--- config.mk ---
export PLATFORM = ihp-sg13g2
export DESIGN_NAME = controle_vedacao
export DESIGN_NICKNAME = d
export VERILOG_FILES = /design/src/rtl/controle_vedacao_pkg.sv /design/src/rtl/controle_vedacao_temporizador.sv /design/src/rtl/controle_vedacao.sv
export SDC_FILE = /design/constraint.sdc
export NUM_CORES = 1
export LEC_CHECK = 0
export BUFFER_PORTS_ARGS = -buffer_cell sg13g2_buf_2
export CAP_MARGIN = 40
export CORE_MARGIN = 20
export CORE_UTILIZATION = 35
export CTS_BUF_LIST = sg13g2_buf_8
export CTS_CLUSTER_SIZE = 8
export DETAILED_ROUTE_END_ITERATION = 10
export PLACE_DENSITY = 0.62
export REMOVE_ABC_BUFFERS = 1
export SLEW_MARGIN = 5
export SYNTH_ARGS = -nofsm -noshare
export SYNTH_HDL_FRONTEND = slang
export SYNTH_SLANG_ARGS = --single-unit
--- constraint.sdc ---
create_clock -name clk -period 1.6 [get_ports clk]
set_clock_uncertainty 0.1 [all_clocks]
set_input_delay 0.32 -clock clk [delete_from_list [all_inputs] [get_ports clk]]
set_output_delay 0.32 -clock clk [all_outputs]
set_load 0.05 [all_outputs]
--- src/rtl/controle_vedacao_pkg.sv ---
// Shared definitions for the corking station controller.
// Holds the FSM state encoding (also decoded by the line status display)
// and the default parameter values used by the top module.
package controle_vedacao_pkg;

    typedef enum logic [2:0] {
        OCIOSO    = 3'd0,
        VEDANDO   = 3'd1,
        LIBERANDO = 3'd2,
        REPONDO   = 3'd3,
        ALARME    = 3'd4
    } estado_t;

    localparam int W_ROLHAS_DEF   = 4;
    localparam int CAP_ROLHAS_DEF = 15;
    localparam int LIMIAR_DEF     = 2;
    localparam int T_VEDACAO_DEF  = 3;
    localparam int T_TIMEOUT_DEF  = 64;

endpackage

--- src/rtl/controle_vedacao_temporizador.sv ---
// Load/run down-counter used for the actuator hold and the refill timeout.
//   clk, rst_n   : clock, synchronous active-low reset
//   carregar_i   : load valor_i (has priority over counting)
//   valor_i      : load value; expirado_o rises valor_i cycles after the load
//   rodar_i      : count down while high, stopping at zero
//   expirado_o   : counter is at zero
module controle_vedacao_temporizador #(
    parameter int W = 4
) (
    input  logic         clk,
    input  logic         rst_n,
    input  logic         carregar_i,
    input  logic [W-1:0] valor_i,
    input  logic         rodar_i,
    output logic         expirado_o
);

    logic [W-1:0] cnt_q, cnt_d;

    always_comb begin
        cnt_d = cnt_q;
        if (carregar_i)
            cnt_d = valor_i;
        else if (rodar_i && (cnt_q != '0))
            cnt_d = cnt_q - W'(1);
    end

    always_ff @(posedge clk) begin
        if (!rst_n) cnt_q <= '0;
        else        cnt_q <= cnt_d;
    end

    assign expirado_o = (cnt_q == '0);

endmodule

--- src/rtl/controle_vedacao.sv ---
// Corking station sequencer: stops the conveyor for a bottle, fires the cork
// actuator, releases the bottle, tracks cork stock and runs the depot refill
// handshake with timeout/empty-depot alarm.
//   sensor_garrafa   : bottle present (level)
//   ack_reposicao    : depot delivery pulse, qualifies qtd_reposicao
//   qtd_reposicao    : corks delivered
//   deposito_vazio   : depot empty (level)
//   limpar_alarme    : operator alarm clear
//   esteira_liberada : conveyor enable
//   acionar_vedacao  : cork actuator
//   req_reposicao    : refill request
//   contador_rolhas  : cork stock
//   rolhas_ok        : stock non-zero
//   alarme           : refill failure
// All outputs are registered from the next state.
module controle_vedacao
    import controle_vedacao_pkg::*;
#(
    parameter int W_ROLHAS   = W_ROLHAS_DEF,
    parameter int CAP_ROLHAS = CAP_ROLHAS_DEF,
    parameter int LIMIAR     = LIMIAR_DEF,
    parameter int T_VEDACAO  = T_VEDACAO_DEF,
    parameter int T_TIMEOUT  = T_TIMEOUT_DEF
) (
    input  logic                clk,
    input  logic                rst_n,
    input  logic                sensor_garrafa,
    input  logic                ack_reposicao,
    input  logic [W_ROLHAS-1:0] qtd_reposicao,
    input  logic                deposito_vazio,
    input  logic                limpar_alarme,
    output logic                esteira_liberada,
    output logic                acionar_vedacao,
    output logic                req_reposicao,
    output logic [W_ROLHAS-1:0] contador_rolhas,
    output logic                rolhas_ok,
    output logic                alarme
);

    localparam logic [W_ROLHAS-1:0] CAP_W    = W_ROLHAS'(CAP_ROLHAS);
    localparam logic [W_ROLHAS-1:0] LIMIAR_W = W_ROLHAS'(LIMIAR);
    localparam int                  TW_V     = $clog2(T_VEDACAO + 1);
    localparam int                  TW_T     = $clog2(T_TIMEOUT + 1);
    // Loaded with T-1 on entry: the state is left on the cycle the counter
    // reads zero, giving exactly T cycles in the state.
    localparam logic [TW_V-1:0]     CARGA_V  = TW_V'(T_VEDACAO - 1);
    localparam logic [TW_T-1:0]     CARGA_T  = TW_T'(T_TIMEOUT - 1);

    estado_t             state_q, state_d;
    logic [W_ROLHAS-1:0] count_q, count_d;
    logic [W_ROLHAS:0]   soma;
    logic [W_ROLHAS-1:0] soma_sat;
    logic                exp_v, exp_t;
    logic                esteira_d, acionar_d, req_d, alarme_d;
    logic                esteira_q, acionar_q, req_q, alarme_q, ok_q;

    // Sum one bit wider so an overflowing delivery saturates instead of wrapping.
    assign soma     = {1'b0, count_q} + {1'b0, qtd_reposicao};
    assign soma_sat = (soma > {1'b0, CAP_W}) ? CAP_W : soma[W_ROLHAS-1:0];

    controle_vedacao_temporizador #(.W(TW_V)) u_tmr_vedacao (
        .clk        (clk),
        .rst_n      (rst_n),
        .carregar_i ((state_d == VEDANDO) && (state_q != VEDANDO)),
        .valor_i    (CARGA_V),
        .rodar_i    (state_q == VEDANDO),
        .expirado_o (exp_v)
    );

    controle_vedacao_temporizador #(.W(TW_T)) u_tmr_timeout (
        .clk        (clk),
        .rst_n      (rst_n),
        .carregar_i ((state_d == REPONDO) && (state_q != REPONDO)),
        .valor_i    (CARGA_T),
        .rodar_i    (state_q == REPONDO),
        .expirado_o (exp_t)
    );

    // State, stock and output registers
    always_ff @(posedge clk) begin
        if (!rst_n) begin
            state_q   <= OCIOSO;
            count_q   <= '0;
            esteira_q <= 1'b1;
            acionar_q <= 1'b0;
            req_q     <= 1'b0;
            alarme_q  <= 1'b0;
            ok_q      <= 1'b0;
        end else begin
            state_q   <= state_d;
            count_q   <= count_d;
            esteira_q <= esteira_d;
            acionar_q <= acionar_d;
            req_q     <= req_d;
            alarme_q  <= alarme_d;
            ok_q      <= |count_d;
        end
    end

    // Next state and stock update
    always_comb begin
        state_d = state_q;
        count_d = count_q;
        case (state_q)
            OCIOSO: begin
                if (sensor_garrafa && (count_q != '0))         state_d = VEDANDO;
                else if (count_q == '0)                        state_d = REPONDO;
                else if (!sensor_garrafa && count_q <= LIMIAR_W) state_d = REPONDO;
            end
            VEDANDO: begin
                if (exp_v) begin
                    count_d = count_q - W_ROLHAS'(1);
                    state_d = LIBERANDO;
                end
            end
            LIBERANDO: begin
                if (!sensor_garrafa) state_d = OCIOSO;
            end
            REPONDO: begin
                // A delivery beats a simultaneous empty/timeout abort.
                if (ack_reposicao) begin
                    count_d = soma_sat;
                    state_d = OCIOSO;
                end else if (deposito_vazio || exp_t) begin
                    state_d = ALARME;
                end
            end
            ALARME: begin
                if (limpar_alarme) state_d = OCIOSO;
            end
            default: state_d = OCIOSO;
        endcase
    end

    // Output decode from the next state, registered above
    always_comb begin
        esteira_d = 1'b1;
        acionar_d = 1'b0;
        req_d     = 1'b0;
        alarme_d  = 1'b0;
        case (state_d)
            VEDANDO: begin
                esteira_d = 1'b0;
                acionar_d = 1'b1;
            end
            REPONDO: begin
                req_d     = 1'b1;
                esteira_d = !sensor_garrafa;
            end
            ALARME: begin
                esteira_d = 1'b0;
                alarme_d  = 1'b1;
            end
            default: ;
        endcase
    end

    assign esteira_liberada = esteira_q;
    assign acionar_vedacao  = acionar_q;
    assign req_reposicao    = req_q;
    assign contador_rolhas  = count_q;
    assign rolhas_ok        = ok_q;
    assign alarme           = alarme_q;

endmodule
==> metrics.md, run 1 <==
| Metric | Value |
|---|---|
| Area grow syn2layout | 15.95% |
| Detailed-route DRC error count | 0 |
| Count of different cell masters after synthesis | 32 |
| Placed Cells | 187 |
| Synthesis warning total | 1 |
| Antenna violations before repair | 0 |
| CP Launch Type | input port |
| Worst skew pair latency | around 0.14 ns |
| Leakage power total | 225.3 nW |
| Final global-route overflow total | 0 |
| Height of the die | around 120 um |
| Largest net degree at the start of global routing | 9 |
| Max Transition Viols Final | 0 |
| Number of port buffers | 18 |
| Top-level port count | 19 |
| Number of well-tap cells placed | 0 |
| Routed length on Metal4 | ~110 um |
| Fillers | a little under 400 |
| CTS tree | built |
| GRT Total Usage | 3.753% |
| Buffers inserted during post-CTS setup optimization | 0 |
| Wire length of the first global-routing pass | ~6000 um |
| Maximum VDD drop | 3.272 mV |
| FF/Latch Area | between 900 and 1000 um^2 |
| Pins over their fanout limit | 0 |
| Final Non-Filler Cells | between 150 and 200 |
| Via density per instance | 5.620 |
| Crit path kind | input port to register |
| Power density over the cells | 849.5 nW/um^2 |
| Worst hold-check path type | register to register |
| Max-slew headroom | between 80% and 90% |
| Maxcap violations | 0 |
| Primary FF master, synth | dfrbpq_1 |
| Resized Gates After CTS | 0 |
| Run status | completed |
| Hold-fix buffers at CTS | 0 |
| Initial standard-cell utilization of the core | 37.50% |
| Die area | around 15000 um^2 |
| Number of placement rows | 20 |
| Register bit count reported by yosys | 20 |
| Overall power consumption | 2.252 mW |
| Placeable Area | ~6100 um^2 |
| Number of clock buffers inserted by TritonCTS | 5 |
| Period utilization | 91.39% |
| Number of failing hold endpoints at the final stage | 0 |
| Maximum frequency from static timing analysis | 0.6839 GHz |
| Synthesized area | approximately 2300 um^2 |
| Longest Clk Path Bufs | 2 |
| Clock-pin slew reported for the worst setup and hold paths after clock tree synthesis | 0.03 ns |
| Data required time at the worst endpoint | between 1.5 and 2 ns |
| Layout cell share with drive strength beyond 1 | 13.54% |
| Total wire length after detailed routing | slightly below 4000 um |
| Vias post-DR | around 1.1k |
| Average wire per cell in the routed design | about 20 um |
| Seq/Total Area, Yosys | between 40 and 50% |
| Total iterations of the first detailed-routing run | 4 |
| Number of antenna cells inserted | 0 |
| Critical Path Fanout Max | 5 |
| Count of nets left with antenna violations after detail routing | 0 |
| Arrival time at the worst endpoint | ~1.4 ns |
| Total number of H-tree levels | 2 |
| Gpl congestion | ~0.47 |
| Count of clock tree sinks | 20 |
| Clock Tree Root | buf_8 |
| Amount of wire on Metal3 after detailed routing | 1601 um |
| Final setup viols | 0 |
| Final total negative setup slack | 0 ns |
| Metal2 Routed Length | roughly 2100 um |
| Post-DP HPWL | approximately 3100 um |
| Multi-input gate area in the final layout | around 1200 um^2 |
| Transition time at the pin with the least slew margin | 0.2866 ns |
| Final Critical Period | roughly 1.5 ns |
| Post-layout net count | around 200 |
| Syn avg cell area | around 15 um^2 |
| Gate count after technology mapping | 149 |
| Detailed Route Iter0 Violations | 72 |
| Setup repair after global routing missed its margin | no |
| Die width | between 100 and 150 um |
| Via count of the first global-routing pass | 1012 |
| Capturing element type of the critical path | register |
-- through the flow --
stage | worst slack, ns | util [%] | instance area (um^2) | hold slack (ns)
5_1_grt | 0.03440 | 43.48 | 2651 | 0.2269
4_1_cts | 0.1489 | 43.48 | 2651 | 0.2043
3_3_place_gp | 0.05862 | 41.55 | 2533 | 0.1752
3_5_place_dp | -0.0002397 | 41.55 | 2533 | 0.1956
6_report | 0.1377 | 43.48 | 2651 | 0.1973
2_1_floorplan | 0.1061 | - | 2326 | 0.1599
-- cell families after synthesis --
| group | share of synthesized area, % |
|---|---|
| simple gates | 29.44 |
| compound gates | 16.03 |
| flops | 42.86 |
| buf+inv | 5.952 |
| xor+xnor | 3.810 |
| mux | 1.587 |
| other cells | 0.3175 |
-- power breakdown --
group / switching (mW) / total [mW] / internal [mW]
sequential: 0.105 / 1.03 / 0.927
clock: 0.128 / 0.358 / 0.230
combinational: 0.516 / 0.863 / 0.347
total: 0.748 / 2.25 / 1.50
-- Yosys cell counts, types with 2 or more instances --
cell	n	share of area [%]
nor4_1	2	0.95
nor4_2	2	1.9
or2_1	9	3.6
and3_1	2	1.1
nor3_1	6	2.4
dfrbpq_1	20	43
mux2_1	2	1.6
inv_1	7	1.7
o21ai_1	15	6.0
nand2b_1	4	1.6
and2_1	6	2.4
nand3_1	2	0.79
xnor2_1	4	2.5
a21oi_1	18	7.1
nand3b_1	5	2.8
or3_1	2	1.1
buf_1	2	0.63
nor2_1	13	4.1
nor2b_1	5	2.0
xor2_1	2	1.3
nand2_1	8	2.5
a221oi_1	3	1.9
-- final timing paths --
path / from / end / slack (ns) / cells past startpoint
hold reg to reg: u_tmr_timeout.cnt_q[6]$_SDFFE_PP0P_ / u_tmr_timeout.cnt_q[6]$_SDFFE_PP0P_ / 0.20 / 2
setup / recovery: qtd_reposicao[2] / rolhas_ok$_SDFF_PN0_ / 0.14 / 8
hold / removal: u_tmr_timeout.cnt_q[6]$_SDFFE_PP0P_ / u_tmr_timeout.cnt_q[6]$_SDFFE_PP0P_ / 0.20 / 2
setup reg to reg: state_q[1]$_SDFF_PN0_ / u_tmr_timeout.cnt_q[5]$_SDFFE_PN0P_ / 0.17 / 6
-- state kept, by name, indices dropped and copies added, names as in the netlist --
signal / cells
u_tmr_timeout.cnt_q: 7
state_q: 3
rolhas_ok: 1
acionar_vedacao: 1
contador_rolhas: 4
u_tmr_vedacao.cnt_q: 2
esteira_liberada: 1
req_reposicao: 1
-- worst max-delay path, stage by stage --
cell and delay (ns):
buf_2 0.08, or2_1 0.14, and2_1 0.09, a221oi_1 0.18, o21ai_1 0.17, o21ai_1 0.16, and4_1 0.19, a21oi_1 0.06
-- layout make-up --
class	instances	share of cell area (%)
Multi-Input combinational cell	116	43.87
Sequential cell	20	36.96
Timing Repair Buffer	24	7.803
Tie cell	20	5.476
Clock buffer	5	4.449
Inverter	7	1.437
-- cells in the final DEF (no fill, tap or decap) --
cell       n
dfrbpq_1  20
tiehi     20
a21oi_1   18
buf_2     18
o21ai_1   15
nor2_1    13
or2_1      9
nand2_1    8
inv_1      7
nor3_1     6
and2_1     6
buf_1      6
nand3b_1   5
nor2b_1    5
buf_8      5
xnor2_1    4
nand2b_1   4
a221oi_1   3
or3_1      2
nor4_1     2
nand3_1    2
and3_1     2
nor4_2     2
mux2_1     2
xor2_1     2
nand4_1    1
nor2_2     1
a21o_1     1
or4_1      1
and4_1     1
a22oi_1    1
-- metal layers --
layer,global-route usage (%),part of all wire [%],up-vias
Metal5,0,0,-
Metal4,0,2.8,0
Metal3,5.479,42,21
Metal2,10.12,56,454
Metal1,-,-,604
Note: power is estimated with default switching activity, not from simulation.
==> run 2: changes to the inputs <==
--- a/config.mk
+++ b/config.mk
@@ -13,7 +13,6 @@
 export CTS_CLUSTER_SIZE = 8
 export DETAILED_ROUTE_END_ITERATION = 10
 export PLACE_DENSITY = 0.62
-export REMOVE_ABC_BUFFERS = 1
 export SLEW_MARGIN = 5
 export SYNTH_ARGS = -nofsm -noshare
 export SYNTH_HDL_FRONTEND = slang
==> run 2 against run 1 <==
Effect of this change: worst hold slack worse by 0.0020 ns; wire length is 2.4% lower; sequential power hardly changed; global-route usage is 0.16 points higher; via count is 0.37% higher; sequential share of layout area is 0.20 points lower; critical path depth stayed put; sequential cell count stayed put; worst setup slack worse by 0.028 ns; clock-buffer cell count stayed put; largest power group unchanged; combinational power is 1% higher.
==> metrics.md, run 2 (same netlist as run 1, synthesis figures left out) <==
| Metric | Value |
|---|---|
| Run status | completed |
| Clock network fraction of total power | 15.8% (about the same) |
| Maximum frequency from static timing analysis | 0.6711 GHz (-1.9%) |
| Transition time at the pin with the least slew margin | 0.2900 ns (+0.003323 ns) |
| Via density per instance | 5.582 (-0.66%) |
| Final Critical Period | 1.490 ns (+0.02776 ns) |
| CP Launch Type | input port |
| Count of nets left with antenna violations after detail routing | 0 (unchanged) |
| Height of the die | 120.8 um (unchanged) |
| Switching power total | 0.7363 mW (-1.6%) |
| Amount of wire on Metal3 after detailed routing | 1536 um (-4.1%) |
| Fillers | 383 (-1.0%) |
| Detailed Route Iter0 Violations | 40 (-44%) |
| Worst hold-check path type | register to register |
| Clock Tree Root | buf_8 |
| Number of flip-flops under the largest register name | 7 (unchanged) |
| GR Metal2 Demand/Resource | 10.52% (+0.40 points) |
| Post-DP HPWL | 3045 um (-0.21%) |
| Die area | 14600 um^2 (unchanged) |
| Metal2 Routed Length | 2145 um (+0.19%) |
| Vias post-DR | 1083 (+0.37%) |
| Sequential share of power | 45.3% (-0.5 points) |
| Buffers inserted during post-CTS setup optimization | 0 (unchanged) |
| Number of failing hold endpoints at the final stage | 0 (unchanged) |
| Data required time at the worst endpoint | 1.51 ns (about the same) |
| Maximum VDD drop | 4.660 mV (+42%) |
| Largest net degree at the start of global routing | 9 (unchanged) |
| Register ranked first by flip-flop count | u_tmr_timeout.cnt_q |
| Number of clock buffers inserted by TritonCTS | 5 (unchanged) |
| Overall power consumption | 2.246 mW (-0.29%) |
| Multi-input gate area in the final layout | 1163 um^2 (unchanged) |
| CTS tree | built |
| Longest Clk Path Bufs | 2 (unchanged) |
| Die width | 120.8 um (unchanged) |
| FF/Latch Area | 979.8 um^2 (unchanged) |
| Gpl congestion | 0.4717 (+1.3%) |
| Max Transition Viols Final | 0 (unchanged) |
| Global-route track usage on Metal3 | 5.754% (+0.28 points) |
| Detailed-route DRC error count | 0 (unchanged) |
| Clock-pin slew reported for the worst setup and hold paths after clock tree synthesis | 0.03 ns (about the same) |
| Most crowded layer after global routing | Metal2 |
| Total number of H-tree levels | 2 (unchanged) |
| Number of port buffers | 18 (unchanged) |
| Average wire per cell in the routed design | 19.37 um (-3.4%) |
| Placed Cells | 189 (+1.1%) |
| Power density over the cells | 842.5 nW/um^2 (-0.83%) |
| Post-layout net count | 206 (+0.98%) |
| Final Non-Filler Cells | 194 (+1.0%) |
| Number of well-tap cells placed | 0 (unchanged) |
| Count of clock tree sinks | 20 (unchanged) |
| Switching share of power | 32.79% (-0.44 points) |
| GRT Total Usage | 3.918% (+0.16 points) |
| Via count of the first global-routing pass | 1061 (+4.8%) |
| Final setup viols | 0 (unchanged) |
| Critical Path Fanout Max | 5 (unchanged) |
| Highest-count cells in the layout ignoring fill and taps | dfrbpq_1 (20), tiehi (20), a21oi_1 (18), buf_2 (18), o21ai_1 (15) |
| Wire length of the first global-routing pass | 6242 um (+4.5%) |
| Pins over their fanout limit | 0 (unchanged) |
| Metal4 usage | 0% (unchanged) |
| Max-slew headroom | 88.44% (-0.13 points) |
| Top-level port count | 19 (unchanged) |
| Cell internal pwr | 1.509 mW (+0.37%) |
| Resized Gates After CTS | 0 (unchanged) |
| Area grow syn2layout | 16.59% |
| Period utilization | 93.13% (+1.7 points) |
| Capturing element type of the critical path | register |
| Total wire length after detailed routing | 3758 um (-2.4%) |
| Number of placement rows | 20 (unchanged) |
| Logic gate share of total power | 38.9% (+0.6 points) |
| Antenna violations before repair | 0 (unchanged) |
| Worst skew pair latency | 0.14 ns (about the same) |
| Leakage power total | 224.7 nW (-0.25%) |
| Final global-route overflow total | 0 (unchanged) |
| Setup repair after global routing missed its margin | no |
| Layout cell share with drive strength beyond 1 | 13.40% (-0.14 points) |
| Total iterations of the first detailed-routing run | 4 (unchanged) |
| Arrival time at the worst endpoint | 1.40 ns (+0.02 ns) |
| Maxcap violations | 0 (unchanged) |
| Initial standard-cell utilization of the core | 37.50% (unchanged) |
| Routed length on Metal4 | 76 um (-28%) |
| Placeable Area | 6096 um^2 (unchanged) |
| Hold-fix buffers at CTS | 0 (unchanged) |
| Crit path kind | input port to register |
| Number of antenna cells inserted | 0 (unchanged) |
-- run 2: layout make-up --
class                           instances  area share, %
Sequential cell                        20          36.76
Tie cell                               20          5.446
Clock buffer                            5          4.425
Inverter                                7          1.430
Timing Repair Buffer                   26          8.305
Multi-Input combinational cell        116          43.64
-- run 2: final timing paths --
kind | endpoint | from | depth (start not counted) | slack [ns]
max | rolhas_ok$_SDFF_PN0_ | qtd_reposicao[2] | 8 | 0.11
min | u_tmr_timeout.cnt_q[6]$_SDFFE_PP0P_ | u_tmr_timeout.cnt_q[6]$_SDFFE_PP0P_ | 2 | 0.20
max reg2reg | rolhas_ok$_SDFF_PN0_ | contador_rolhas[0]$_SDFF_PN0_ | 7 | 0.16
min reg2reg | u_tmr_timeout.cnt_q[6]$_SDFFE_PP0P_ | u_tmr_timeout.cnt_q[6]$_SDFFE_PP0P_ | 2 | 0.20
-- run 2: critical path: stages --
cell and delay, ns:
buf_2 0.08, or2_1 0.14, and2_1 0.09, a221oi_1 0.18, o21ai_1 0.18, o21ai_1 0.16
and4_1 0.18, a21oi_1 0.07
-- run 2: power by group through the flow --
stage          Combinational (mW)  Clock (mW)  Sequential [mW]
4_1_cts                     0.883       0.364             1.02
3_5_place_dp                0.879           0             1.02
2_1_floorplan               0.611           0             1.14
5_1_grt                     0.970       0.380             1.04
6_report                    0.875       0.354             1.02
3_3_place_gp                0.875           0             1.02
-- run 2: metal layers --
layer	up-vias	part of all wire, %
Metal5	-	0
Metal4	0	2.0
Metal3	16	41
Metal2	459	57
Metal1	608	-
-- run 2: through the flow --
| stage | TNS (ns) | area (um^2) | worst slack, ns | util (%) | hold WS (ns) |
|---|---|---|---|---|---|
| 2_1_floorplan | 0 | 2424 | 0.08629 | - | 0.1599 |
| 3_3_place_gp | 0 | 2547 | 0.06607 | 41.79 | 0.1771 |
| 3_5_place_dp | -0.01940 | 2547 | -0.01940 | 41.79 | 0.1874 |
| 4_1_cts | 0 | 2665 | 0.1290 | 43.72 | 0.1969 |
| 5_1_grt | 0 | 2665 | 0.03126 | 43.72 | 0.2105 |
| 6_report | 0 | 2665 | 0.1100 | 43.72 | 0.1953 |
==> run 3: changes to the inputs <==
--- a/config.mk
+++ b/config.mk
@@ -7,7 +7,6 @@
 export LEC_CHECK = 0
 export BUFFER_PORTS_ARGS = -buffer_cell sg13g2_buf_2
 export CAP_MARGIN = 40
-export CORE_MARGIN = 20
 export CORE_UTILIZATION = 35
 export CTS_BUF_LIST = sg13g2_buf_8
 export CTS_CLUSTER_SIZE = 8
==> run 3 against run 2 <==
Effect of this change: first-iteration DRC count grew 83%; total power grew 0.32%; non-clock buffer count shrank 1; worst setup slack gained 0.025 ns; sequential power is essentially flat; wire length grew 3.3%; global-route usage grew 0.29 points; via count shrank 0.28%; largest cell class unchanged; highest routed layer unchanged.
==> metrics.md, run 3 (same netlist as run 1, synthesis figures left out) <==
| Metric | Value |
|---|---|
| Vias post-DR | 1080 (-0.28%) |
| Post-DP HPWL | 3118 um (+2.4%) |
| Count of clock tree sinks | 20 (unchanged) |
| Average wire per cell in the routed design | 20.12 um (+3.9%) |
| Initial standard-cell utilization of the core | 35.93% (-1.6 points) |
| Worst hold-check path type | register to register |
| Longest Clk Path Bufs | 2 (unchanged) |
| Power density over the cells | 847.4 nW/um^2 (+0.59%) |
| Detailed-route DRC error count | 0 (unchanged) |
| CP Launch Type | input port |
| Final global-route overflow total | 0 (unchanged) |
| Hold-fix buffers at CTS | 0 (unchanged) |
| Final total negative setup slack | 0 ns (unchanged) |
| Transition time at the pin with the least slew margin | 0.2557 ns (-0.03423 ns) |
| Post-layout net count | 205 (-0.49%) |
| Register ranked first by flip-flop count | u_tmr_timeout.cnt_q |
| Period utilization | 91.54% (-1.6 points) |
| Total number of H-tree levels | 2 (unchanged) |
| Most frequent cell on the critical path | o21ai_1 |
| Clock Tree Root | buf_8 |
| Placeable Area | 6363 um^2 (+4.4%) |
| Number of clock buffers inserted by TritonCTS | 5 (unchanged) |
| Worst skew pair latency | 0.14 ns (about the same) |
| Die width | 115.8 um (-4.1%) |
| Pins over their fanout limit | 0 (unchanged) |
| Clock network fraction of total power | 15.8% (about the same) |
| Top-level port count | 19 (unchanged) |
| Setup repair after global routing missed its margin | no |
| Total iterations of the first detailed-routing run | 4 (unchanged) |
| Switching power total | 0.7459 mW (+1.3%) |
| Number of antenna cells inserted | 0 (unchanged) |
| Wire length of the first global-routing pass | 6480 um (+3.8%) |
| Data required time at the worst endpoint | 1.52 ns (about the same) |
| Maximum frequency from static timing analysis | 0.6827 GHz (+1.7%) |
| Capturing element type of the critical path | register |
| GRT Total Usage | 4.204% (+0.29 points) |
| Sequential share of power | 45.5% (+0.2 points) |
| Detailed Route Iter0 Violations | 73 (+83%) |
| Multi-input gate area in the final layout | 1163 um^2 (unchanged) |
| Clock-pin slew reported for the worst setup and hold paths after clock tree synthesis | 0.03 ns (about the same) |
| R2R Setup Slk | 0.18 ns (+0.02 ns) |
| Max Transition Viols Final | 0 (unchanged) |
| Number of placement rows | 21 (+5.0%) |
| Final core utilization | 41.77% (-1.9 points) |
| Max-slew headroom | 89.80% (+1.4 points) |
| Cell family with most CP delay | compound AO/OA/AOI/OAI gates |
| Number of port buffers | 18 (unchanged) |
| Total wire length after detailed routing | 3883 um (+3.3%) |
| Maximum VDD drop | 2.863 mV (-39%) |
| Final setup viols | 0 (unchanged) |
| Leakage power total | 238.0 nW (+5.9%) |
| Cell internal pwr | 1.506 mW (-0.17%) |
| Area grow syn2layout | 16.27% |
| Die area | 13410 um^2 (-8.1%) |
| Switching share of power | 33.11% (+0.32 points) |
| Maxcap violations | 0 (unchanged) |
| Fillers | 424 (+11%) |
| Run status | completed |
| Number of well-tap cells placed | 0 (unchanged) |
| Via density per instance | 5.596 (+0.24%) |
| Gpl congestion | 0.4863 (+3.1%) |
| Count of nets left with antenna violations after detail routing | 0 (unchanged) |
| Layout cell share with drive strength beyond 1 | 13.47% (+0.069 points) |
| Arrival time at the worst endpoint | 1.38 ns (-0.02 ns) |
| Critical Path Fanout Max | 5 (unchanged) |
| Antenna violations before repair | 0 (unchanged) |
| Critical path buffers and inverters | 1 (unchanged) |
| Crit path kind | input port to register |
| Highest-count cells in the layout ignoring fill and taps | dfrbpq_1 (20), tiehi (20), a21oi_1 (18), buf_2 (18), o21ai_1 (15) |
| Logic gate share of total power | 38.7% (-0.2 points) |
| Height of the die | 115.8 um (-4.1%) |
| Cells traversed along the worst timing path | buf_2 > or2_1 > and2_1 > a221oi_1 > o21ai_1 > o21ai_1 > and4_1 > a21oi_1 |
| Largest net degree at the start of global routing | 9 (unchanged) |
| Final Critical Period | 1.465 ns (-0.02534 ns) |
| Stage delay of the slowest cell on the critical path | 0.18 ns (about the same) |
| Library cell contributing the largest single delay on the critical path | a221oi_1 |
| FF/Latch Area | 979.8 um^2 (unchanged) |
| Buffers inserted during post-CTS setup optimization | 0 (unchanged) |
| Resized Gates After CTS | 0 (unchanged) |
| Number of flip-flops under the largest register name | 7 (unchanged) |
| Via count of the first global-routing pass | 1094 (+3.1%) |
| Number of failing hold endpoints at the final stage | 0 (unchanged) |
| CTS tree | built |
-- run 3: cell count changes in the layout (fill, tap and decap cells not counted), sizes merged --
cell and delta:
buf -1
-- run 3: worst register-to-register path: stages, from the launching register on --
cell      delay, ns
dfrbpq_1       0.26
nand3b_1       0.22
nor2_2         0.16
o21ai_1        0.15
o21ai_1        0.16
and4_1         0.18
a21oi_1        0.06
-- run 3: power by group through the flow --
stage          registers, mW  clock network, mW  logic, mW
4_1_cts                 1.03              0.367      0.881
5_1_grt                 1.05              0.383      0.974
6_report                1.03              0.357      0.871
3_5_place_dp            1.03                  0      0.877
2_1_floorplan           1.14                  0      0.611
3_3_place_gp            1.03                  0      0.863
-- run 3: layer usage --
metal / vias to the layer above / global-route usage (%) / wire length, um
Metal5: - / 0 / 0
Metal4: 0 / 0 / 79
Metal3: 25 / 6.292 / 1579
Metal2: 451 / 11.17 / 2224
Metal1: 604 / - / -
-- run 3: worst paths after layout --
check,start,end,cells past startpoint
worst min-delay path,u_tmr_timeout.cnt_q[6]$_SDFFE_PP0P_,u_tmr_timeout.cnt_q[6]$_SDFFE_PP0P_,2
worst max-delay path,qtd_reposicao[2],rolhas_ok$_SDFF_PN0_,8
worst max register to register,state_q[1]$_SDFF_PN0_,rolhas_ok$_SDFF_PN0_,6
worst min register to register,u_tmr_timeout.cnt_q[6]$_SDFFE_PP0P_,u_tmr_timeout.cnt_q[6]$_SDFFE_PP0P_,2
-- run 3: area by class of cell --
cell class,count,area share (%)
inverter,7,1.433
multi-input combinational,116,43.75
timing repair buffer,25,8.055
tie,20,5.461
sequential,20,36.86
clock buffer,5,4.437
-- run 3: per-stage QoR --
step | std cells | hold slack, ns | power (mW) | setup WS, ns | instance area [um^2]
final | 193 | 0.1902 | 2.253 | 0.1353 | 2658
after global routing | 193 | 0.2052 | 2.402 | 0.009274 | 2658
after CTS | 193 | 0.1955 | 2.276 | 0.1491 | 2658
after detailed placement | 188 | 0.1872 | 1.910 | 0.01122 | 2540
after global placement | 188 | 0.1752 | 1.892 | 0.06183 | 2540
after floorplan | 168 | 0.1599 | 1.754 | 0.08629 | 2424
